This run uses the ASAP7 PDK with modified .lib files. The gates' delay, capacitance and power values were changed, so the results differ from those of the original ASAP7. The other PDK files (.lef, .gds, wire RC) are unchanged.

[src/rtl/bcd_sevenseg_scan.sv]
// Three-digit multiplexed seven-segment driver fed from a binary-to-BCD converter.
// Loaded digits are double-buffered and only reach the display at a frame boundary.
module bcd_sevenseg_scan #(
   parameter int REFRESH_DIV = 50000,
   parameter bit ACTIVE_LOW  = 1'b1
) (
   input  logic       clk,
   input  logic       rst,
   input  logic       load,
   input  logic [1:0] hundreds,
   input  logic [3:0] tens,
   input  logic [3:0] units,
   input  logic       blank_lz,
   output logic [6:0] seg,
   output logic [2:0] an,
   output logic       frame_tick,
   output logic [1:0] state_dbg
);

   localparam int               CNT_W   = (REFRESH_DIV > 2) ? $clog2(REFRESH_DIV) : 1;
   localparam logic [CNT_W-1:0] CNT_MAX = CNT_W'(REFRESH_DIV - 1);
   localparam logic [6:0]       SEG_OFF = ACTIVE_LOW ? 7'h7F : 7'h00;
   localparam logic [2:0]       AN_OFF  = ACTIVE_LOW ? 3'b111 : 3'b000;

   typedef enum logic [1:0] {
      ST_HUND = 2'd0,
      ST_TENS = 2'd1,
      ST_UNIT = 2'd2
   } state_e;

   state_e           state_q, state_d;
   logic [CNT_W-1:0] div_cnt_q, div_cnt_d;
   logic [9:0]       active_q, active_d;
   logic [9:0]       pending_q, pending_d;
   logic             pend_valid_q, pend_valid_d;
   logic             boundary_q, boundary_d;
   logic [6:0]       seg_q, seg_d;
   logic [2:0]       an_q, an_d;
   logic             frame_tick_q, frame_tick_d;

   logic             digit_step;
   logic             frame_step;
   logic [3:0]       cur_digit;
   logic             blank_digit;
   logic [6:0]       seg_raw;
   logic [2:0]       an_raw;

   function automatic logic [6:0] decode(input logic [3:0] d);
      logic [6:0] s;
      case (d)
         4'd0:    s = 7'h3F;
         4'd1:    s = 7'h06;
         4'd2:    s = 7'h5B;
         4'd3:    s = 7'h4F;
         4'd4:    s = 7'h66;
         4'd5:    s = 7'h6D;
         4'd6:    s = 7'h7D;
         4'd7:    s = 7'h07;
         4'd8:    s = 7'h7F;
         4'd9:    s = 7'h6F;
         default: s = 7'h79;
      endcase
      return s;
   endfunction

   // State register
   always_ff @(posedge clk) begin
      if (rst) begin
         state_q <= ST_HUND;
      end else begin
         state_q <= state_d;
      end
   end

   // Next-state logic: the digit FSM only moves on a prescaler wrap
   always_comb begin
      digit_step = (div_cnt_q == CNT_MAX);
      state_d    = state_q;
      if (digit_step) begin
         case (state_q)
            ST_HUND: state_d = ST_TENS;
            ST_TENS: state_d = ST_UNIT;
            ST_UNIT: state_d = ST_HUND;
            default: state_d = ST_HUND;
         endcase
      end
   end

   // Prescaler and double buffer; a load in the boundary cycle stays pending
   always_comb begin
      frame_step   = digit_step && (state_q == ST_UNIT);
      div_cnt_d    = digit_step ? '0 : div_cnt_q + 1'b1;
      active_d     = active_q;
      pending_d    = pending_q;
      pend_valid_d = pend_valid_q;
      boundary_d   = frame_step;
      if (frame_step && pend_valid_q) begin
         active_d     = pending_q;
         pend_valid_d = 1'b0;
      end
      if (load) begin
         pending_d    = {hundreds, tens, units};
         pend_valid_d = 1'b1;
      end
   end

   // Output logic: segments and enables come from the same state so they switch together
   always_comb begin
      cur_digit   = 4'd0;
      blank_digit = 1'b0;
      an_raw      = 3'b000;
      case (state_q)
         ST_HUND: begin
            cur_digit   = {2'b00, active_q[9:8]};
            blank_digit = blank_lz && (active_q[9:8] == 2'd0);
            an_raw      = 3'b100;
         end
         ST_TENS: begin
            cur_digit   = active_q[7:4];
            blank_digit = blank_lz && (active_q[9:8] == 2'd0) && (active_q[7:4] == 4'd0);
            an_raw      = 3'b010;
         end
         ST_UNIT: begin
            cur_digit   = active_q[3:0];
            an_raw      = 3'b001;
         end
         default: begin
            blank_digit = 1'b1;
         end
      endcase
      seg_raw      = blank_digit ? 7'h00 : decode(cur_digit);
      seg_d        = ACTIVE_LOW ? ~seg_raw : seg_raw;
      an_d         = ACTIVE_LOW ? ~an_raw : an_raw;
      frame_tick_d = boundary_q;
   end

   always_ff @(posedge clk) begin
      if (rst) begin
         div_cnt_q    <= '0;
         active_q     <= '0;
         pending_q    <= '0;
         pend_valid_q <= 1'b0;
         boundary_q   <= 1'b0;
         seg_q        <= SEG_OFF;
         an_q         <= AN_OFF;
         frame_tick_q <= 1'b0;
      end else begin
         div_cnt_q    <= div_cnt_d;
         active_q     <= active_d;
         pending_q    <= pending_d;
         pend_valid_q <= pend_valid_d;
         boundary_q   <= boundary_d;
         seg_q        <= seg_d;
         an_q         <= an_d;
         frame_tick_q <= frame_tick_d;
      end
   end

   assign seg        = seg_q;
   assign an         = an_q;
   assign frame_tick = frame_tick_q;
   assign state_dbg  = state_q;

endmodule

[config.mk]
export PLATFORM = asap7
export DESIGN_NAME = bcd_sevenseg_scan
export DESIGN_NICKNAME = d
export VERILOG_FILES = /design/src/rtl/bcd_sevenseg_scan.sv
export SDC_FILE = /design/constraint.sdc
export NUM_CORES = 1
export LEC_CHECK = 0
export BUFFER_PORTS_ARGS = -buffer_cell BUFx4_ASAP7_75t_R
export CAP_MARGIN = 20
export CORE_ASPECT_RATIO = 1.75
export CORE_MARGIN = 1.2
export CORE_UTILIZATION = 51
export CORNER = WC
export CTS_CLUSTER_DIAMETER = 5
export CTS_CLUSTER_SIZE = 14
export DETAILED_ROUTE_END_ITERATION = 6
export PLACE_DENSITY = 0.72
export SYNTH_ARGS = -nofsm -noshare
export SYNTH_HDL_FRONTEND = slang
export SYNTH_SLANG_ARGS = --single-unit
export WC_NLDM_LIB_FILES = /design/modified/asap7sc7p5t_AO_RVT_SS_nldm_211120.lib /design/modified/asap7sc7p5t_INVBUF_RVT_SS_nldm_220122.lib /design/modified/asap7sc7p5t_OA_RVT_SS_nldm_211120.lib /design/modified/asap7sc7p5t_SIMPLE_RVT_SS_nldm_211120.lib /design/modified/asap7sc7p5t_SEQ_RVT_SS_nldm_220123.lib
[constraint.sdc]
# times in ps, capacitances in fF
create_clock -name clk -period 580 [get_ports clk]
set_input_delay 87 -clock clk [delete_from_list [all_inputs] [get_ports clk]]
set_output_delay 87 -clock clk [all_outputs]
set_load 0.5 [all_outputs]
[asap7_excerpts/config.mk]
# From asap7/config.mk (excerpt)
# The design's config.mk overrides what is set with ?=.
export DONT_USE_CELLS          = *x1p*_ASAP7* *xp*_ASAP7*
export DONT_USE_CELLS          += SDF* ICG*
export IO_PLACER_H             ?= M4
export IO_PLACER_V             ?= M5
export PLACE_DENSITY ?= 0.60
export MIN_ROUTING_LAYER       ?= M2
export MIN_CLK_ROUTING_LAYER   ?= M4
export MAX_ROUTING_LAYER       ?= M7
[asap7_excerpts/tech.lef]
# From asap7/lef/asap7_tech_1x_201209.lef (excerpt)
LAYER M2
  TYPE ROUTING ;
  DIRECTION HORIZONTAL ;
  WIDTH 0.018 ;
  PITCH 0.045 0.036 ;
END M2
LAYER M3
  TYPE ROUTING ;
  DIRECTION VERTICAL ;
  PITCH 0.036 ;
  WIDTH 0.018 ;
END M3
LAYER M4
  TYPE ROUTING ;
  DIRECTION HORIZONTAL ;
  PITCH 0.048 ;
  WIDTH 0.024 ;
END M4
LAYER M5
  TYPE ROUTING ;
  DIRECTION VERTICAL ;
  PITCH 0.048 ;
  WIDTH 0.024 ;
END M5
LAYER M6
  TYPE ROUTING ;
  DIRECTION HORIZONTAL ;
  PITCH 0.064 ;
  WIDTH 0.032 ;
END M6
LAYER M7
  TYPE ROUTING ;
  DIRECTION VERTICAL ;
  PITCH 0.064 ;
  WIDTH 0.032 ;
  TYPE ROUTING ;
  DIRECTION VERTICAL ;
END M7
# From asap7/lef/asap7sc7p5t_28_R_1x_220121a.lef (excerpt)
SITE asap7sc7p5t
  CLASS CORE ;
  SIZE 0.054 BY 0.270 ;
END asap7sc7p5t
[asap7_excerpts/setRC.tcl]
# From asap7/setRC.tcl (excerpt)
# kohm/um and fF/um, for estimates until the routed wires are extracted.
set_layer_rc -layer M2 -resistance 4.62311E-02 -capacitance 1.84542E-01
set_layer_rc -layer M3 -resistance 3.63251E-02 -capacitance 1.53955E-01
set_layer_rc -layer M4 -resistance 2.03083E-02 -capacitance 1.89434E-01
set_layer_rc -layer M5 -resistance 1.93005E-02 -capacitance 1.71593E-01
set_layer_rc -layer M6 -resistance 1.18619E-02 -capacitance 1.76146E-01
set_layer_rc -layer M7 -resistance 1.25311E-02 -capacitance 1.47030E-01
set_wire_rc -signal -resistance 3.23151E-02 -capacitance 1.73323E-01
set_wire_rc -clock -resistance 5.13971E-02 -capacitance 1.44549E-01
[asap7_excerpts/modified/cells.lib]
/* modified .lib: these are not the original PDK's values */
/* An excerpt, not the whole library; the values are the modified ones that the flow read. Cells:
   for some kinds of gate, the type with the most total area after synthesis of the first run. It
   also covers part of the worst setup path after layout of the first run. Delay tables are given
   for some arcs of that path, cut to the rows and columns near its slews and loads. Of an arc's
   conditions, only those that set its delay on the path are kept. Further tables are examples, with
   their first few index points only. All files have the units and conditions of the first. Other
   cells, attributes and tables are omitted. */
/* /design/modified/asap7sc7p5t_AO_RVT_SS_nldm_211120.lib (modified) */
library (asap7sc7p5t_AO_RVT_SS_nldm_211120) {
  delay_model : table_lookup;
  capacitive_load_unit (1,ff);
  leakage_power_unit : "1pW";
  time_unit : "1ps";
  voltage_unit : "1V";
  input_threshold_pct_fall : 50;
  input_threshold_pct_rise : 50;
  nom_voltage : 0.63;
  output_threshold_pct_fall : 50;
  output_threshold_pct_rise : 50;
  slew_lower_threshold_pct_fall : 10;
  slew_lower_threshold_pct_rise : 10;
  slew_upper_threshold_pct_fall : 90;
  slew_upper_threshold_pct_rise : 90;
  lu_table_template (delay_template_7x7_x1) {
    variable_1 : input_net_transition;
    variable_2 : total_output_net_capacitance;
  }
  cell (AO21x1_ASAP7_75t_R) {
    area : 0.08748;
    leakage_power () {
      value : 1707.26;
    }
    pin (Y) {
      direction : output;
      function : "(A1 * A2) + (B)";
      max_capacitance : 46.08;
      timing () {
        related_pin : "A1";
        timing_sense : positive_unate;
        timing_type : combinational;
        cell_rise (delay_template_7x7_x1) {
          index_1 ("5, 10, 20");
          index_2 ("0.72, 1.44");
          values ( \
            "38.0221, 46.113", \
            "39.9678, 48.0635", \
            "43.7311, 51.7739" \
          );
        }
      }
    }
    pin (A1) {
      direction : input;
      capacitance : 0.565957;
    }
    pin (A2) {
      direction : input;
      capacitance : 0.581077;
    }
    pin (B) {
      direction : input;
      capacitance : 0.582055;
    }
  }
}
/* /design/modified/asap7sc7p5t_INVBUF_RVT_SS_nldm_220122.lib (modified) */
library (asap7sc7p5t_INVBUF_RVT_SS_nldm_211120) {
  lu_table_template (delay_template_7x7_x1) {
    variable_1 : input_net_transition;
    variable_2 : total_output_net_capacitance;
  }
  cell (BUFx2_ASAP7_75t_R) {
    area : 0.0729;
    leakage_power () {
      value : 3262.61;
    }
    pin (Y) {
      direction : output;
      function : "A";
      max_capacitance : 92.16;
    }
    pin (A) {
      direction : input;
      capacitance : 0.430525;
    }
  }
  cell (BUFx3_ASAP7_75t_R) {
    area : 0.08748;
    pin (Y) {
      direction : output;
      function : "A";
      max_capacitance : 92.16;
      timing () {
        related_pin : "A";
        timing_sense : positive_unate;
        timing_type : combinational;
        cell_fall (delay_template_7x7_x1) {
          index_1 ("20, 40");
          index_2 ("11.52, 23.04");
          values ( \
            "49.1311, 68.0859", \
            "56.0753, 74.8951" \
          );
        }
      }
    }
    pin (A) {
      direction : input;
      capacitance : 0.499551;
    }
  }
  cell (INVx1_ASAP7_75t_R) {
    area : 0.04374;
    leakage_power () {
      value : 678.872;
    }
    pin (Y) {
      direction : output;
      function : "!A";
      max_capacitance : 46.08;
      timing () {
        related_pin : "A";
        timing_sense : negative_unate;
        timing_type : combinational;
        cell_rise (delay_template_7x7_x1) {
          index_1 ("5, 10, 20");
          index_2 ("0.72, 1.44");
          values ( \
            "16.2951, 23.9822", \
            "19.197, 26.9372", \
            "24.9444, 32.8472" \
          );
        }
      }
    }
    pin (A) {
      direction : input;
      capacitance : 0.630855;
    }
  }
}
/* /design/modified/asap7sc7p5t_OA_RVT_SS_nldm_211120.lib (modified) */
library (asap7sc7p5t_OA_RVT_SS_nldm_211120) {
  lu_table_template (delay_template_7x7_x1) {
    variable_1 : input_net_transition;
    variable_2 : total_output_net_capacitance;
  }
  power_lut_template (power_template_7x7_x1) {
    variable_1 : input_transition_time;
    variable_2 : total_output_net_capacitance;
  }
  cell (OA211x2_ASAP7_75t_R) {
    area : 0.11664;
    leakage_power () {
      value : 3052.82;
    }
    pin (Y) {
      direction : output;
      function : "(A1 * B * C) + (A2 * B * C)";
      max_capacitance : 92.16;
      timing () {
        related_pin : "B";
        timing_sense : positive_unate;
        timing_type : combinational;
        when : "(A1 * !A2 * C)";
        cell_rise (delay_template_7x7_x1) {
          index_1 ("40, 80");
          index_2 ("1.44, 2.88, 5.76");
          values ( \
            "51.9317, 58.947, 70.7404", \
            "61.4941, 68.6047, 80.5125" \
          );
        }
      }
      internal_power () {
        related_pin : "C";
        when : "(!A1 * A2 * B)";
        rise_power (power_template_7x7_x1) {
          index_1 ("5, 10, 20");
          index_2 ("1.44, 2.88, 5.76");
          values ( \
            "0.136994, 0.140584, 0.145688", \
            "0.13635, 0.13995, 0.145102", \
            "0.135215, 0.139102, 0.144181" \
          );
        }
      }
    }
    pin (A1) {
      direction : input;
      capacitance : 0.475144;
    }
    pin (A2) {
      direction : input;
      capacitance : 0.505473;
    }
    pin (B) {
      direction : input;
      capacitance : 0.383189;
    }
    pin (C) {
      direction : input;
      capacitance : 0.393914;
    }
  }
}
/* /design/modified/asap7sc7p5t_SIMPLE_RVT_SS_nldm_211120.lib (modified) */
library (asap7sc7p5t_SIMPLE_RVT_SS_nldm_211120) {
  lu_table_template (delay_template_7x7_x1) {
    variable_1 : input_net_transition;
    variable_2 : total_output_net_capacitance;
  }
  power_lut_template (power_template_7x7_x1) {
    variable_1 : input_transition_time;
    variable_2 : total_output_net_capacitance;
  }
  cell (AND3x1_ASAP7_75t_R) {
    area : 0.08748;
    leakage_power () {
      value : 2955.29;
    }
    pin (Y) {
      direction : output;
      function : "(A * B * C)";
      max_capacitance : 46.08;
      timing () {
        related_pin : "A";
        timing_sense : positive_unate;
        timing_type : combinational;
        cell_rise (delay_template_7x7_x1) {
          index_1 ("5, 10");
          index_2 ("0.72, 1.44");
          values ( \
            "44.9846, 53.1679", \
            "46.6826, 54.8177" \
          );
        }
      }
    }
    pin (A) {
      direction : input;
      capacitance : 0.641942;
    }
    pin (B) {
      direction : input;
      capacitance : 0.598026;
    }
    pin (C) {
      direction : input;
      capacitance : 0.597101;
    }
  }
  cell (MAJx2_ASAP7_75t_R) {
    area : 0.13122;
    leakage_power () {
      value : 2636.84;
    }
    pin (Y) {
      direction : output;
      function : "(A * B) + (A * C) + (B * C)";
      max_capacitance : 92.16;
      timing () {
        related_pin : "A";
        timing_sense : positive_unate;
        timing_type : combinational;
        cell_rise (delay_template_7x7_x1) {
          index_1 ("5, 10");
          index_2 ("1.44, 2.88, 5.76");
          values ( \
            "39.9546, 47.3754, 60.226", \
            "41.8766, 49.2767, 62.1429" \
          );
        }
      }
    }
    pin (A) {
      direction : input;
      capacitance : 0.500292;
    }
    pin (B) {
      direction : input;
      capacitance : 0.941607;
    }
    pin (C) {
      direction : input;
      capacitance : 0.794359;
    }
  }
  cell (NAND2x1_ASAP7_75t_R) {
    area : 0.08748;
    leakage_power () {
      value : 1601.24;
    }
    pin (Y) {
      direction : output;
      function : "(!A) + (!B)";
      max_capacitance : 46.08;
      timing () {
        related_pin : "B";
        timing_sense : negative_unate;
        timing_type : combinational;
        cell_rise (delay_template_7x7_x1) {
          index_1 ("20, 40, 80, 160");
          index_2 ("0.72, 1.44");
          values ( \
            "28.6032, 36.3811", \
            "37.662, 47.902", \
            "50.1602, 64.0789", \
            "67.2732, 86.5134" \
          );
        }
      }
      internal_power () {
        related_pin : "B";
        rise_power (power_template_7x7_x1) {
          index_1 ("5, 10");
          index_2 ("0.72, 1.44");
          values ( \
            "0.143996, 0.1485", \
            "0.138082, 0.143721" \
          );
        }
      }
    }
    pin (A) {
      direction : input;
      capacitance : 0.786164;
    }
    pin (B) {
      direction : input;
      capacitance : 0.785777;
    }
  }
  cell (NOR3x2_ASAP7_75t_R) {
    area : 0.2916;
    leakage_power () {
      value : 6670.62;
    }
    pin (Y) {
      direction : output;
      function : "(!A * !B * !C)";
      max_capacitance : 92.16;
      timing () {
        related_pin : "A";
        timing_sense : negative_unate;
        timing_type : combinational;
        cell_rise (delay_template_7x7_x1) {
          index_1 ("5, 10, 20");
          index_2 ("1.44, 2.88");
          values ( \
            "25.1979, 33.7976", \
            "27.0795, 35.8115", \
            "31.8992, 40.45" \
          );
        }
      }
    }
    pin (A) {
      direction : input;
      capacitance : 2.12792;
    }
    pin (B) {
      direction : input;
      capacitance : 2.07127;
    }
    pin (C) {
      direction : input;
      capacitance : 1.90418;
    }
  }
  cell (OR3x1_ASAP7_75t_R) {
    area : 0.08748;
    leakage_power () {
      value : 1598.31;
    }
    pin (Y) {
      direction : output;
      function : "(A) + (B) + (C)";
      max_capacitance : 46.08;
    }
    pin (A) {
      direction : input;
      capacitance : 0.488769;
    }
    pin (B) {
      direction : input;
      capacitance : 0.454704;
    }
    pin (C) {
      direction : input;
      capacitance : 0.455167;
    }
  }
  cell (OR4x1_ASAP7_75t_R) {
    area : 0.10206;
    pin (Y) {
      direction : output;
      function : "(A) + (B) + (C) + (D)";
      max_capacitance : 46.08;
      timing () {
        related_pin : "A";
        timing_sense : positive_unate;
        timing_type : combinational;
        cell_fall (delay_template_7x7_x1) {
          index_1 ("40, 80");
          index_2 ("0.72, 1.44");
          values ( \
            "60.6732, 67.3449", \
            "71.2991, 78.1339" \
          );
        }
      }
      timing () {
        related_pin : "C";
        timing_sense : positive_unate;
        timing_type : combinational;
        cell_fall (delay_template_7x7_x1) {
          index_1 ("40, 80");
          index_2 ("1.44, 2.88, 5.76, 11.52");
          values ( \
            "72.5674, 83.2845, 100.992, 132.344", \
            "79.4682, 90.2465, 108.087, 139.503" \
          );
        }
      }
    }
    pin (A) {
      direction : input;
      capacitance : 0.493049;
    }
    pin (B) {
      direction : input;
      capacitance : 0.453793;
    }
    pin (C) {
      direction : input;
      capacitance : 0.450209;
    }
    pin (D) {
      direction : input;
      capacitance : 0.467202;
    }
  }
  cell (XNOR2x2_ASAP7_75t_R) {
    area : 0.16038;
    leakage_power () {
      value : 4723.14;
    }
    pin (Y) {
      direction : output;
      function : "(A * B) + (!A * !B)";
      max_capacitance : 92.16;
      timing () {
        related_pin : "A";
        timing_sense : positive_unate;
        timing_type : combinational;
        when : "B";
        cell_rise (delay_template_7x7_x1) {
          index_1 ("5, 10, 20");
          index_2 ("1.44, 2.88");
          values ( \
            "37.0598, 43.8992", \
            "38.5978, 45.4396", \
            "41.6291, 48.4584" \
          );
        }
      }
    }
    pin (A) {
      direction : input;
      capacitance : 0.793928;
    }
    pin (B) {
      direction : input;
      capacitance : 0.755736;
    }
  }
}
/* /design/modified/asap7sc7p5t_SEQ_RVT_SS_nldm_220123.lib (modified) */
library (asap7sc7p5t_SEQ_RVT_SS_nldm_220123) {
  lu_table_template (delay_template_7x7) {
    variable_1 : input_net_transition;
    variable_2 : total_output_net_capacitance;
  }
  power_lut_template (passive_power_template_7x1) {
    variable_1 : input_transition_time;
  }
  cell (DFFHQNx1_ASAP7_75t_R) {
    area : 0.2916;
    leakage_power () {
      value : 5635.35;
    }
    pin (QN) {
      direction : output;
      function : "IQN";
      max_capacitance : 46.08;
      timing () {
        related_pin : "CLK";
        timing_sense : non_unate;
        timing_type : rising_edge;
        cell_fall (delay_template_7x7) {
          index_1 ("40, 80");
          index_2 ("1.44, 2.88, 5.76");
          values ( \
            "112.778, 129.265, 153.275", \
            "126.173, 142.652, 166.66" \
          );
        }
      }
    }
    pin (CLK) {
      direction : input;
      capacitance : 0.491302;
      internal_power () {
        when : "(!D * !QN)";
        fall_power (passive_power_template_7x1) {
          index_1 ("5, 10");
          values ( \
            "0.546075, 0.543531" \
          );
        }
      }
    }
    pin (D) {
      direction : input;
      capacitance : 0.577199;
    }
    ff (IQN,IQNN) {
      clocked_on : "CLK";
      next_state : "!D";
    }
  }
}
The following results are with the modified .lib, not the original.
* Word-level counts from Yosys, hierarchy flattened
Memories as Yosys holds them, arrays and structs flattened.
Index checks and enable logic that the tools add are counted.
** Cells by class
- $add $sub $neg :: 1
- Reduce and logical (&&, ||, !) cells :: 9
- Muxes and demuxes :: 7
- Bitwise operators :: 2
- Equality and inequality tests :: 3
** Operator list (count)
- $add 16x1->16 const B :: 1
- $eq 16x16->1 const B :: 1
- $pmux 4 s3 :: 1
- $pmux 3 s3 :: 1
- $mux 7 :: 1
- $not 7->7 :: 1
- $logic_and 1x1->1 :: 4
- $logic_not 2->1 :: 2
- $logic_not 4->1 :: 1
- $pmux 2 s2 :: 1
- $not 3->3 :: 1
- $pmux 1 s3 :: 1
- $eq 2x1->1 const B :: 1
- $eq 2x2->1 const B :: 1
- $mux 1 :: 2
- $reduce_bool 2->1 :: 1
- $reduce_or 2->1 :: 1
** Word-level totals
- Word-level logic and storage cells :: 32
- Memory bits (read-only) :: 112
- Memories :: 1
- Output and inout bits :: 13
- Bits of input ports :: 14
- Bits in registers :: 51
** Memories
- (no name shown) :: depth 16, width 7, read ports 1, clocked after Yosys merged registers in 0, write ports 0, line 50 : case (d)

* Longest topological paths before layout
Gate-level depths: netlist of the first run.
- Depth after elaboration :: 6
- Mapped depth :: 7
- Mapped depth without buffers :: 5

* Least setup slack after synthesis of the first run
OpenSTA, ideal clock, no wires.
- Path type :: register -> register
- From :: reg div_cnt_q[0]
- To :: reg state_q[0], in the netlist state_dbg[0]
- Path buffers :: 2
- Required time :: 567.2 ps
- Arrival time :: 536.1 ps
- Setup slack :: 31.1 ps
- Stages on the path, launching flop included :: 8
- Period minus slack after synthesis :: 548.9 ps
- Path through :: DFFHQNx1 > OR4x1 > BUFx3 > OR4x1 > NOR3x2 > NOR2x2 > BUFx6f > OA22x2
** Between the ends
- Longest elaborated chain between the ends :: 1
** RTL lines
- start: declaration :: line 32 : logic [CNT_W-1:0] div_cnt_q, div_cnt_d;
- start signal: assignment :: line 148 : div_cnt_q <= div_cnt_d;
- $eq 16x16->1 :: line 77 : digit_step = (div_cnt_q == CNT_MAX);
- end signal: assignment :: line 71 : state_q <= state_d;
- end: declaration :: line 31 : state_e state_q, state_d;
Every way passes these cells.
A chain may end at the register's enable or synchronous reset.

* Worst setup path after layout of the first run
- From :: reg div_cnt_q[2]
- To :: reg active_q[6]
** Between the ends
- Longest elaborated chain between the ends :: 3
** RTL lines
- $eq 16x16->1 :: line 77
- $logic_and 1x1->1 :: line 91 : frame_step = digit_step && (state_q == ST_UNIT);
- $logic_and 1x1->1 :: line 97 : if (frame_step && pend_valid_q) begin
- end signal: assignment :: line 149 : active_q <= active_d;
- end: declaration :: line 33 : logic [9:0] active_q, active_d;
Every way passes these cells.

* The excerpt's cells in the synthesized netlist of the first run
** Instances and area
- DFFHQNx1 :: count 51, total area 14.872 µm²
- NAND2x1 :: count 36, total area 3.149 µm²
- OA211x2 :: count 23, total area 2.683 µm²
- INVx1 :: count 37, total area 1.618 µm²
- AND3x1 :: count 15, total area 1.312 µm²
- OR3x1 :: count 15, total area 1.312 µm²
- OR4x1 :: count 9, total area 0.919 µm²
- BUFx2 :: count 10, total area 0.729 µm²
- AO21x1 :: count 8, total area 0.700 µm²
- XNOR2x2 :: count 2, total area 0.321 µm²
- NOR3x2 :: count 1, total area 0.292 µm²
- BUFx3 :: count 2, total area 0.175 µm²
- MAJx2 :: count 1, total area 0.131 µm²
- other types (17) :: count 39, total area 4.593 µm²
- total :: count 249, total area 32.805 µm²

* Worst setup path after layout of the first run, arc by arc
Loads are pin plus wire capacitance. Wire resistance can move a delay away from a plain table lookup.
** Start of the path
- Path type :: register -> register
- Clock arrival at the launching flip-flop :: 86.0 ps
** Arcs
- DFFHQNx1 :: timing arc CLK->QN, transitions rise->fall, wire delay to the input 0.0 ps, input transition 71.2 ps, load capacitance 2.41 fF, arc delay 134.2 ps
- OR4x1 :: timing arc C->Y, transitions fall->fall, wire delay to the input 0.1 ps, input transition 64.0 ps, load capacitance 3.32 fF, arc delay 90.0 ps
- OR4x1 :: timing arc C->Y, transitions fall->fall, wire delay to the input 0.3 ps, input transition 53.2 ps, load capacitance 2.70 fF, arc delay 84.1 ps
- OR4x1 :: timing arc A->Y, transitions fall->fall, wire delay to the input 0.1 ps, input transition 46.4 ps, load capacitance 0.58 fF, arc delay 61.1 ps
- BUFx3 :: timing arc A->Y, transitions fall->fall, wire delay to the input 0.0 ps, input transition 22.0 ps, load capacitance 14.87 fF, arc delay 54.2 ps
- NAND2x1 :: timing arc B->Y, transitions fall->rise, wire delay to the input 2.6 ps, input transition 60.3 ps, load capacitance 0.61 fF, arc delay 42.1 ps
- OA211x2 :: timing arc B->Y, transitions rise->rise, wire delay to the input 0.1 ps, input transition 54.2 ps, load capacitance 0.74 fF, arc delay 51.9 ps
** End of the path
- Arrival time :: 606.8 ps
- Required time :: 643.5 ps
- Setup slack :: 36.7 ps

The following results are with the modified .lib, not the original.
==> flow_summary_export.csv, run 1 <==
group,metric,value,unit
floorplanning,ioPinCount,27,
worst_hold_path,min_to,"pend_valid_q$_SDFFE_PP0P_",
sta,fin_tns_setup,0,ps
critical_path,worstSetupStartpointType,"flip-flop",
placed_design,dp_slack,51.3,ps
sta,fmax,1840,MHz
critical_path,required,644,ps
detailed_routing,drt_first_iter_violations,40,
clocking,postCtsHoldBufs,0,
clocking,cts_sinks,51,
sta,worst_pin_slew,200,ps
clocking,cts_htree_levels,2,
detailed_routing,route.m3.wl,232,um
worst_hold_path,holdCritPathClass,"in2reg",
pwr,p_leak,0.809,uW
floorplanning,die_h,13.0,um
detailed_routing,postRouteAntennaNets,0,
sta,finalSetupViolCount,0,
sta,relSlewSlack,37.6,%
critical_path,rr_endpoint,"active_q[6]$_SDFFE_PP0P_",
job,drv_cap,0,
detailed_routing,vias,1999,
yosys,synth.most_common_cell,"DFFHQNx1",
global_routing,track_usage,5.70,%
yosys,synthArstFlopShare,0,%
detailed_routing,avgRoutedWirePerCell,1.27,um
floorplanning,initial_core_util,53.3,%
yosys,post_synth_num_cell_types,30,
layout,drive_above_1_share,34.9,%
sta,period_share,93.7,%
yosys,syn_inst,249,
global_routing,grt_first_pass_wirelength,809,um
yosys,yosysTopAreaCellShare,45.3,%
detailed_routing,m2_length,170,um
yosys,ys_top_cells_by_count,"51 x DFFHQNx1, 37 x INVx1, 36 x NAND2x1",
detailed_routing,post-route-drc-count,0,
placed_design,place_congestion,0.480,
floorplanning,die_w,8.46,um
critical_path,reg2reg_depth,6,
clocking,numCtsBuffers,5,
critical_path,cp-end-kind,"flip-flop",
yosys,synth_seq_cells,51,
critical_path,crit_fanout,20,
critical_path,r2r_start,"div_cnt_q[2]$_SDFF_PP0_",
yosys,yosys.area.top_type,"DFFHQNx1",
yosys,yosys_warnings,1,
clocking,clk_pin_slew,74,ps
clocking,clock_latency,88,ps
yosys,postSynthAreaPerCell,0.132,sq um
floorplanning,rows,38,
sta,setup_slack,36.7,ps
yosys,synth_top_cells_by_area,"DFFHQNx1 45%, NAND2x1 9.6%, OA211x2 8.2%",
critical_path,ff2ff_setup_slack,37,ps
sta,rsz0062_at_grt,"no",
clocking,postCtsSetupBuffers,0,
layout,areaGrowthSynthToFinish,18.0,%
placed_design,port_buffers,26,
clocking,tritoncts,"done",
global_routing,grt_pass1_vias,1934,
yosys,syn_area,32.8,sq um
status,status,"completed",
critical_path,crit_type,"reg2reg",
global_routing,grt_overflow,0,
sta,fin_hold_ws,18.7,ps
floorplanning,die_area,110,sq um
clocking,cts_root_buffer,"BUFx2",
sta,hold_viol_final,0,
worst_hold_path,hp-start,"rst",
detailed_routing,drt_first_pass_iters,3,
yosys,syn_nets,263,
layout,n_antenna_cell,0,
sta,maxSlewViolCount,0,
yosys,synthFlopType,"DFFHQNx1",
sta,fin_crit,543,ps
layout,final_nets,291,
critical_path,arrival,607,ps
detailed_routing,top_layer,"M5",
yosys,ys_seq_area_share,45.3,%
pwr,power.density,4740,mW/mm^2
detailed_routing,routed_wl,450,um
detailed_routing,m4_length,32,um
global_routing,grt_max_degree,22,
placed_design,hpwl,355,um
sta,fin_worst_skew,10.6,ps
detailed_routing,via_per_inst,5.65,
clocking,clockBufferDepth,2,
pwr,peakVddDrop,0.00170,V
worst_hold_path,min_path_cells,2,
floorplanning,fp.coreArea,61.5,sq um
clocking,ctsResizeCount,0,
## report_power, final
group          switching [uW]  internal, uW  leakage (uW)
sequential               1.14           101         0.251
clock                    26.2          42.2        0.0461
combinational            4.33          7.62         0.512
## state kept, by name, summed over array words and instances (netlist names)
name	cells
frame_tick	1
state_dbg	2
boundary_q	1
seg	7
an	3
active_q	10
div_cnt_q	16
pending_q	10
pend_valid_q	1
## how the worst max path moves through the flow
stage	from	endpoint	slack (ps)	cells after the start
final	div_cnt_q[2]$_SDFF_PP0_	active_q[6]$_SDFFE_PP0P_	37	6
after global placement	div_cnt_q[2]$_SDFF_PP0_	active_q[7]$_SDFFE_PP0P_	56	6
after CTS	div_cnt_q[2]$_SDFF_PP0_	active_q[6]$_SDFFE_PP0P_	37	6
after detailed placement	div_cnt_q[2]$_SDFF_PP0_	active_q[6]$_SDFFE_PP0P_	51	6
after global routing	div_cnt_q[2]$_SDFF_PP0_	div_cnt_q[4]$_SDFF_PP0_	14	6
after floorplan	div_cnt_q[0]$_SDFF_PP0_	state_dbg[0]$_SDFFE_PP0P_	31	7
## metrics by stage
stage	total power, uW	util (%)	instance area, sq um	instances
6_report	183	62.9	38.7	354
5_1_grt	188	62.9	38.7	354
4_1_cts	184	62.9	38.7	354
3_5_place_dp	119	60.7	37.3	346
3_3_place_gp	119	60.7	37.3	346
2_1_floorplan	115	-	32.8	249
## routing by layer
| metal | vias up | global-route usage (%) |
|---|---|---|
| M6 | 0 | 0 |
| M3 | 56 | 11.6 |
| M4 | 13 | 2.67 |
| M2 | 1048 | 11.3 |
| M7 | - | 0 |
| M1 | 882 | - |
| M5 | 0 | 2.36 |
## final cells by class
| type | count | area, sq um |
|---|---|---|
| Timing Repair Buffer | 34 | 3.35 |
| Tap cell | 76 | 2.22 |
| Inverter | 38 | 1.69 |
| Sequential cell | 51 | 14.9 |
| Fill cell | 319 | 22.8 |
| Clock buffer | 8 | 1.36 |
| Multi-Input combinational cell | 147 | 15.2 |
## cell families after synthesis
kind of cell / count (synthesis) / share of synthesized area (%)
AO/OA/AOI/OAI: 44 / 15.7
XOR/XNOR: 4 / 1.96
adder cells (fa/ha/maj): 1 / 0.400
buffers and inverters: 51 / 8.31
flip-flops: 51 / 45.3
AND/OR/NAND/NOR: 98 / 28.3
## layout by cell type (no fill, tap or decap), types with 2 or more instances in the layout
cell / n
AOI21x1: 3
BUFx3: 8
OR3x1: 15
AND3x1: 15
INVx1: 36
BUFx24: 2
OR4x1: 9
INVx2: 2
AND2x4: 4
BUFx4: 26
BUFx2: 5
XNOR2x2: 2
OA22x2: 3
XOR2x2: 2
AO21x1: 8
AND3x2: 4
AND2x2: 4
AND4x1: 2
OR2x2: 6
OA211x2: 23
DFFHQNx1: 51
OAI21x1: 3
NAND2x1: 36
## critical path: stages (launching register included)
cell	delay [ps]
DFFHQNx1	134
OR4x1	90
OR4x1	84
OR4x1	61
BUFx3	54
NAND2x1	42
OA211x2	52
Note: power is estimated with default switching activity, not from simulation.
==> run 2, diff against run 1 <==
--- a/config.mk
+++ b/config.mk
@@ -9,12 +9,12 @@
 export CAP_MARGIN = 20
 export CORE_ASPECT_RATIO = 1.75
 export CORE_MARGIN = 1.2
-export CORE_UTILIZATION = 51
+export CORE_UTILIZATION = 58
 export CORNER = WC
 export CTS_CLUSTER_DIAMETER = 5
 export CTS_CLUSTER_SIZE = 14
 export DETAILED_ROUTE_END_ITERATION = 6
-export PLACE_DENSITY = 0.72
+export PLACE_DENSITY = 0.8
 export SYNTH_ARGS = -nofsm -noshare
 export SYNTH_HDL_FRONTEND = slang
 export SYNTH_SLANG_ARGS = --single-unit
The following results are with the modified .lib, not the original.
==> run 2 against run 1 <==
Compared with the run above: combinational power shrank 4%; wire length grew 2.2%; sequential power is essentially flat; largest cell class unchanged; first-iteration DRC count shrank 23%; via count grew 1.1%; cell area shrank 1.3%; maximum frequency grew 1.8%; global-route usage grew 0.48 points; utilization grew 7.1 points; power shrank 6.8%; critical path depth is the same.
==> flow_summary_export.csv, run 2 (same netlist as run 1, synthesis figures left out) <==
group,metric,value,unit
worst_hold_path,hp-start,"rst",
layout,final_nets,290,
layout,finish.instance_area,38.2,sq um
placed_design,dpl.cell_count,341,
critical_path,worstPathCellList,"OR4x1 -> OR4x1 -> OR4x1 -> BUFx3 -> NAND2x1 -> OA211x2",
floorplanning,die_area,99.8,sq um
critical_path,ff2ff_setup_slack,47,ps
floorplanning,fp.coreArea,54.6,sq um
status,status,"completed",
sta,hold_viol_final,0,
sta,relSlewSlack,38.5,%
clocking,numCtsBuffers,5,
sta,worst_pin_slew,197,ps
sta,maxSlewViolCount,0,
clocking,clk_pin_slew,73,ps
sta,fin_worst_skew,11.0,ps
global_routing,grt_max_degree,23,
critical_path,crit_slowest_cell,"DFFHQNx1",
clocking,clock_latency,87,ps
detailed_routing,via_per_inst,5.79,
clocking,ctsResizeCount,0,
critical_path,worstSetupStartpointType,"flip-flop",
placed_design,placed_area,37.1,sq um
detailed_routing,routed_wl,460,um
global_routing,m4_usage,2.22,%
sta,finalSetupViolCount,0,
layout,areaGrowthSynthToFinish,16.4,%
detailed_routing,post-route-drc-count,0,
global_routing,top_usage_layer,"M3",
detailed_routing,route.m3.wl,243,um
critical_path,r2r_start,"div_cnt_q[1]$_SDFF_PP0_",
clocking,postCtsHoldBufs,0,
detailed_routing,drt_first_iter_violations,31,
critical_path,crit_top_cell,"OR4x1",
layout,n_antenna_cell,0,
global_routing,grt_pass1_vias,1982,
global_routing,track_usage,6.18,%
job,drv_cap,0,
pwr,power.density,4470,mW/mm^2
sta,period_share,92.0,%
detailed_routing,m4_length,25,um
placed_design,port_buffers,26,
layout,layout_commonest_cell,"DFFHQNx1",
layout,stdcell_count,349,
global_routing,global_route.usage.m2,12.4,%
detailed_routing,vias,2020,
global_routing,grt_overflow,0,
clocking,postCtsSetupBuffers,0,
placed_design,place_congestion,0.464,
floorplanning,initial_core_util,60.1,%
floorplanning,die_h,12.3,um
critical_path,critPathMaxStageDelay,141,ps
sta,fmax,1870,MHz
layout,utilization,70.0,%
detailed_routing,m2_length,180,um
layout,mostFrequentLayoutCells,"51 x DFFHQNx1, 36 x INVx1, 36 x NAND2x1",
pwr,peakVddDrop,0.00405,V
critical_path,crit_type,"reg2reg",
critical_path,required,641,ps
critical_path,cp-end-kind,"flip-flop",
sta,fin_tns_setup,0,ps
critical_path,crit_fanout,20,
floorplanning,ioPinCount,27,
detailed_routing,postRouteAntennaNets,0,
worst_hold_path,min_to,"pend_valid_q$_SDFFE_PP0P_",
critical_path,reg2reg_depth,6,
placed_design,hpwl,359,um
detailed_routing,drt_first_pass_iters,4,
critical_path,rr_endpoint,"active_q[6]$_SDFFE_PP0P_",
worst_hold_path,holdCritPathClass,"in2reg",
placed_design,dp_slack,62.2,ps
layout,drive_above_1_share,34.7,%
clocking,cts_root_buffer,"BUFx2",
clocking,cts_sinks,51,
clocking,tritoncts,"done",
layout,top_register,"div_cnt_q",
detailed_routing,avgRoutedWirePerCell,1.32,um
floorplanning,die_w,8.09,um
sta,fin_crit,533,ps
pwr,p_leak,0.794,uW
layout,largest_register_ffs,16,
worst_hold_path,min_path_cells,2,
floorplanning,rows,36,
clocking,cts_htree_levels,2,
sta,setup_slack,46.5,ps
layout,reg.largest.list,"div_cnt_q: 16 flops, active_q: 10 flops, pending_q: 10 flops",
global_routing,grt_first_pass_wirelength,823,um
sta,rsz0062_at_grt,"no",
clocking,clockBufferDepth,2,
global_routing,grt_util_m3,13.2,%
critical_path,arrival,595,ps
## run 2: cell types whose count changed in the layout (fill, tap and decap cells not counted), sizes merged
cell  delta
BUF      -2
INV      +1
## run 2: cell type report
cell class	count	area, sq um
multi-input combinational	147	15.2
fill	283	16.4
clock inverter	1	0.0583
clock buffer	7	1.01
sequential	51	14.9
inverter	38	1.69
tap	72	2.10
timing repair buffer	33	3.27
## run 2: how the worst max path moves through the flow
stage / from / to / slack [ps] / cells after the start
floorplan: div_cnt_q[0]$_SDFF_PP0_ / state_dbg[0]$_SDFFE_PP0P_ / 31 / 7
global placement: div_cnt_q[1]$_SDFF_PP0_ / active_q[6]$_SDFFE_PP0P_ / 71 / 6
detailed placement: div_cnt_q[4]$_SDFF_PP0_ / div_cnt_q[13]$_SDFF_PP0_ / 62 / 6
CTS: div_cnt_q[1]$_SDFF_PP0_ / active_q[6]$_SDFFE_PP0P_ / 44 / 6
global route: div_cnt_q[4]$_SDFF_PP0_ / div_cnt_q[14]$_SDFF_PP0_ / 21 / 6
finish: div_cnt_q[1]$_SDFF_PP0_ / active_q[6]$_SDFFE_PP0P_ / 47 / 6
## run 2: per-layer routing
metal / vias to the layer above / part of all wire, %
M5: 0 / 2.4
M6: 0 / 0
M7: - / 0
M2: 1073 / 39
M3: 56 / 53
M1: 880 / -
M4: 11 / 5.4
## run 2: where the power goes
part / leakage [uW] / switching [uW] / internal (uW)
Sequential: 0.251 / 1.29 / 101
Combinational: 0.509 / 4.14 / 7.38
Clock: 0.0333 / 26.0 / 30.2
Total: 0.794 / 31.4 / 139
## run 2: per-stage QoR
stage,hold WS (ps),total power (uW)
final,20.2,171
after global routing,12.6,175
after CTS,16.7,172
after detailed placement,105,119
after global placement,104,119
after floorplan,103,115
## run 2: critical path, delay by kind of cell, from the launching register on
| kind | cells | cell delay (ps) |
|---|---|---|
| and+or+nand+nor | 4 | 259 |
| AOI/OAI and AO/OA | 1 | 52 |
| buffers and inverters | 1 | 55 |
| DFF | 1 | 141 |
==> run 3, diff against run 2 <==
--- a/config.mk
+++ b/config.mk
@@ -5,16 +5,17 @@
 export SDC_FILE = /design/constraint.sdc
 export NUM_CORES = 1
 export LEC_CHECK = 0
+export ABC_AREA = 1
 export BUFFER_PORTS_ARGS = -buffer_cell BUFx4_ASAP7_75t_R
 export CAP_MARGIN = 20
 export CORE_ASPECT_RATIO = 1.75
 export CORE_MARGIN = 1.2
-export CORE_UTILIZATION = 58
+export CORE_UTILIZATION = 59
 export CORNER = WC
 export CTS_CLUSTER_DIAMETER = 5
 export CTS_CLUSTER_SIZE = 14
 export DETAILED_ROUTE_END_ITERATION = 6
-export PLACE_DENSITY = 0.8
+export PLACE_DENSITY = 0.81
 export SYNTH_ARGS = -nofsm -noshare
 export SYNTH_HDL_FRONTEND = slang
 export SYNTH_SLANG_ARGS = --single-unit
==> constraint.sdc (replaced) <==
# times in ps, capacitances in fF
create_clock -name clk -period 530 [get_ports clk]
set_input_delay 79.5 -clock clk [delete_from_list [all_inputs] [get_ports clk]]
set_output_delay 79.5 -clock clk [all_outputs]
set_load 0.5 [all_outputs]
The following results are with the modified .lib, not the original.
==> run 3 against run 2 <==
Compared with the run above: clock skew rose by 0.17 ps; sequential power grew 9%; global-route usage up 0.43 points; sequential share of layout area shrank 5.7 points; register-to-register slack worse by 43 ps; critical path type unchanged; critical endpoint is now seg[2]$_SDFF_PP1_; largest cell class unchanged.
==> flow_summary_export.csv, run 3 <==
group,metric,value,unit
status,status,"completed",
critical_path,crit_fanout,4,
yosys,synthFlopType,"DFFHQNx1",
pwr,p_total,201,uW
layout,regArea,14.9,sq um
critical_path,reg2reg_depth,10,
detailed_routing,post-route-drc-count,0,
pwr,switching_share,19.5,%
sta,fin_tns_setup,0,ps
global_routing,grt_max_degree,28,
yosys,ys_seq_area_share,40.3,%
floorplanning,die_h,12.9,um
job,drv_cap,0,
layout,n_fill_cell,308,
sta,period_share,99.2,%
layout,drive_above_1_share,33.4,%
clocking,clk_pin_slew,81,ps
yosys,post_synth_num_cell_types,34,
layout,layout_commonest_cell,"DFFHQNx1",
pwr,comb_power_share,7.4,%
global_routing,grt_pass1_vias,2287,
yosys,synth-xor-area-share,1.30,%
yosys,synthSimpleGateAreaFrac,25.8,%
sta,finalSetupViolCount,0,
critical_path,worstSetupStartpointType,"flip-flop",
layout,areaGrowthSynthToFinish,21.3,%
yosys,syn_inst,292,
pwr,power.switching,39.2,uW
layout,multi_input_comb_area,17.5,sq um
global_routing,track_usage,6.61,%
pwr,peakVddDrop,0.00429,V
yosys,syn_nets,306,
pwr,power.density,4500,mW/mm^2
floorplanning,initial_core_util,61.2,%
detailed_routing,vias,2325,
critical_path,crit_type,"reg2reg",
placed_design,hpwl,401,um
yosys,ys_top_cells_by_count,"53 x INVx1, 51 x DFFHQNx1, 39 x OAI21x1",
layout,largest_register_ffs,16,
sta,fmax,1900,MHz
layout,reg.largest.list,"div_cnt_q: 16 flops, active_q: 10 flops, pending_q: 10 flops",
placed_design,dp_slack,-49.4,ps
yosys,postSynthAreaPerCell,0.126,sq um
sta,worst_pin_slew,200,ps
pwr,p_leak,0.963,uW
layout,stdcell_count,420,
yosys,yosys_warnings,1,
pwr,intPower,161,uW
detailed_routing,postRouteAntennaNets,0,
pwr,clkPwrFrac,37.0,%
sta,rsz0062_at_grt,"yes",
floorplanning,die_area,108,sq um
sta,maxSlewViolCount,0,
yosys,synth_top_cells_by_area,"DFFHQNx1 40%, OAI21x1 12%, NAND2x1 6.9%",
layout,mostFrequentLayoutCells,"51 x DFFHQNx1, 50 x INVx1, 39 x OAI21x1",
clocking,cts_htree_levels,2,
yosys,synthArstFlopShare,0,%
yosys,synthAdderAreaFrac,0,%
global_routing,grt_first_pass_wirelength,929,um
critical_path,arrival,600,ps
clocking,clockBufferDepth,2,
yosys,yosys.area.top_type,"DFFHQNx1",
sta,hold_viol_final,0,
yosys,yosysTopAreaCellShare,40.3,%
placed_design,port_buffers,26,
layout,n_antenna_cell,0,
floorplanning,ioPinCount,27,
detailed_routing,routed_wl,521,um
layout,finish.instance_area,44.8,sq um
yosys,syn_area,36.9,sq um
yosys,synth-compound-area-share,19.9,%
clocking,tritoncts,"done",
yosys,synth.most_common_cell,"INVx1",
placed_design,place_congestion,0.457,
critical_path,ff2ff_setup_slack,4,ps
sta,setup_slack,4.01,ps
worst_hold_path,holdCritPathClass,"in2reg",
critical_path,required,604,ps
detailed_routing,drt_first_pass_iters,2,
floorplanning,die_w,8.38,um
critical_path,cp-end-kind,"flip-flop",
sta,fin_worst_skew,11.1,ps
sta,relSlewSlack,37.5,%
clocking,clock_latency,91,ps
clocking,numCtsBuffers,5,
sta,fin_crit,526,ps
detailed_routing,via_per_inst,5.54,
detailed_routing,drt_first_iter_violations,38,
worst_hold_path,min_path_cells,3,
layout,final_nets,357,
floorplanning,rows,38,
yosys,synth_seq_cells,51,
placed_design,dpl.cell_count,400,
layout,top_register,"div_cnt_q",
detailed_routing,avgRoutedWirePerCell,1.24,um
yosys,synth_comb_area_leader,"simple AND/OR/NAND/NOR gates",
global_routing,grt_overflow,0,
floorplanning,fp.coreArea,60.4,sq um
placed_design,placed_area,42.1,sq um
pwr,power_frac_seq,55.6,%
clocking,cts_root_buffer,"BUFx2",
clocking,cts_sinks,51,
## run 3: cell count changes in the layout (fill, tap and decap cells not counted), moves of 6 or more
cell / previous run / this run
OAI21x1: 3 / 39
BUFx3: 7 / 26
INVx1: 36 / 50
NOR2x1: 1 / 14
OA211x2: 23 / 10
AND3x1: 15 / 6
NAND2x1: 36 / 27
AO21x1: 8 / 0
NAND2x2: 0 / 7
AOI21x1: 3 / 9
## run 3: cell type report
type | count | area share, %
clock buffer | 7 | 2.77
tap | 76 | 4.95
clock inverter | 1 | 0.195
sequential | 51 | 33.2
inverter | 64 | 7.16
multi-input combinational | 163 | 39.0
timing repair buffer | 58 | 12.7
## run 3: routing by layer
metal  GRT usage (%)  wire [um]  vias to the layer above
M1                 -          -                     1023
M2              12.7        187                     1217
M3              14.5        282                       69
M4              2.70         35                       16
M5              2.15         14                        0
M6                 0          0                        0
M7                 0          0                        -
## run 3: worst paths after layout
path                                           startpoint                   endpoint
worst min-delay path                                  rst  pend_valid_q$_SDFFE_PP0P_
worst max-delay path            state_dbg[1]$_SDFFE_PP0P_          seg[2]$_SDFF_PP1_
worst max register to register  state_dbg[1]$_SDFFE_PP0P_          seg[2]$_SDFF_PP1_
worst min register to register      boundary_q$_SDFF_PP0_      frame_tick$_SDFF_PP0_
## run 3: power by group through the flow
stage,Clock (uW),Combinational (uW),Sequential [uW]
2_1_floorplan,0,10.2,116
3_3_place_gp,0,14.5,116
3_5_place_dp,0,14.6,116
4_1_cts,75.2,14.9,112
5_1_grt,78.1,15.7,112
6_report,74.6,14.9,112
## run 3: logic make-up (layout without fill, tap and decap cells)
logic type | Yosys count | count (layout)
XOR/XNOR | 3 | 3
flip-flops | 51 | 51
AND/OR/NAND/NOR | 98 | 98
buffers and inverters | 78 | 130
AO/OA/AOI/OAI | 62 | 62
## run 3: critical path, stage by stage, from the launching register on
cell,delay (ps)
DFFHQNx1,121
BUFx3,42
INVx8,23
NOR2x2,34
INVx2,38
OAI22x1,40
INVx3,37
NAND2x2,41
AND2x4,52
NOR2x2,40
NAND2x2,37
## run 3: through the flow
| step | hold WS (ps) | utilization, % |
|---|---|---|
| after floorplan | 103 | - |
| after global placement | 105 | 69.7 |
| after detailed placement | 104 | 69.7 |
| after CTS | 3.01 | 73.1 |
| after global routing | 20.6 | 74.2 |
| final | 28.1 | 74.2 |
## run 3: repair_timing
action,in CTS,in global routing
gates resized for setup,6,1
hold buffers,0,1
setup buffers,5,6
endpoints found under the hold margin,0,1
endpoints found under the setup margin,12,17
pin swaps,5,14
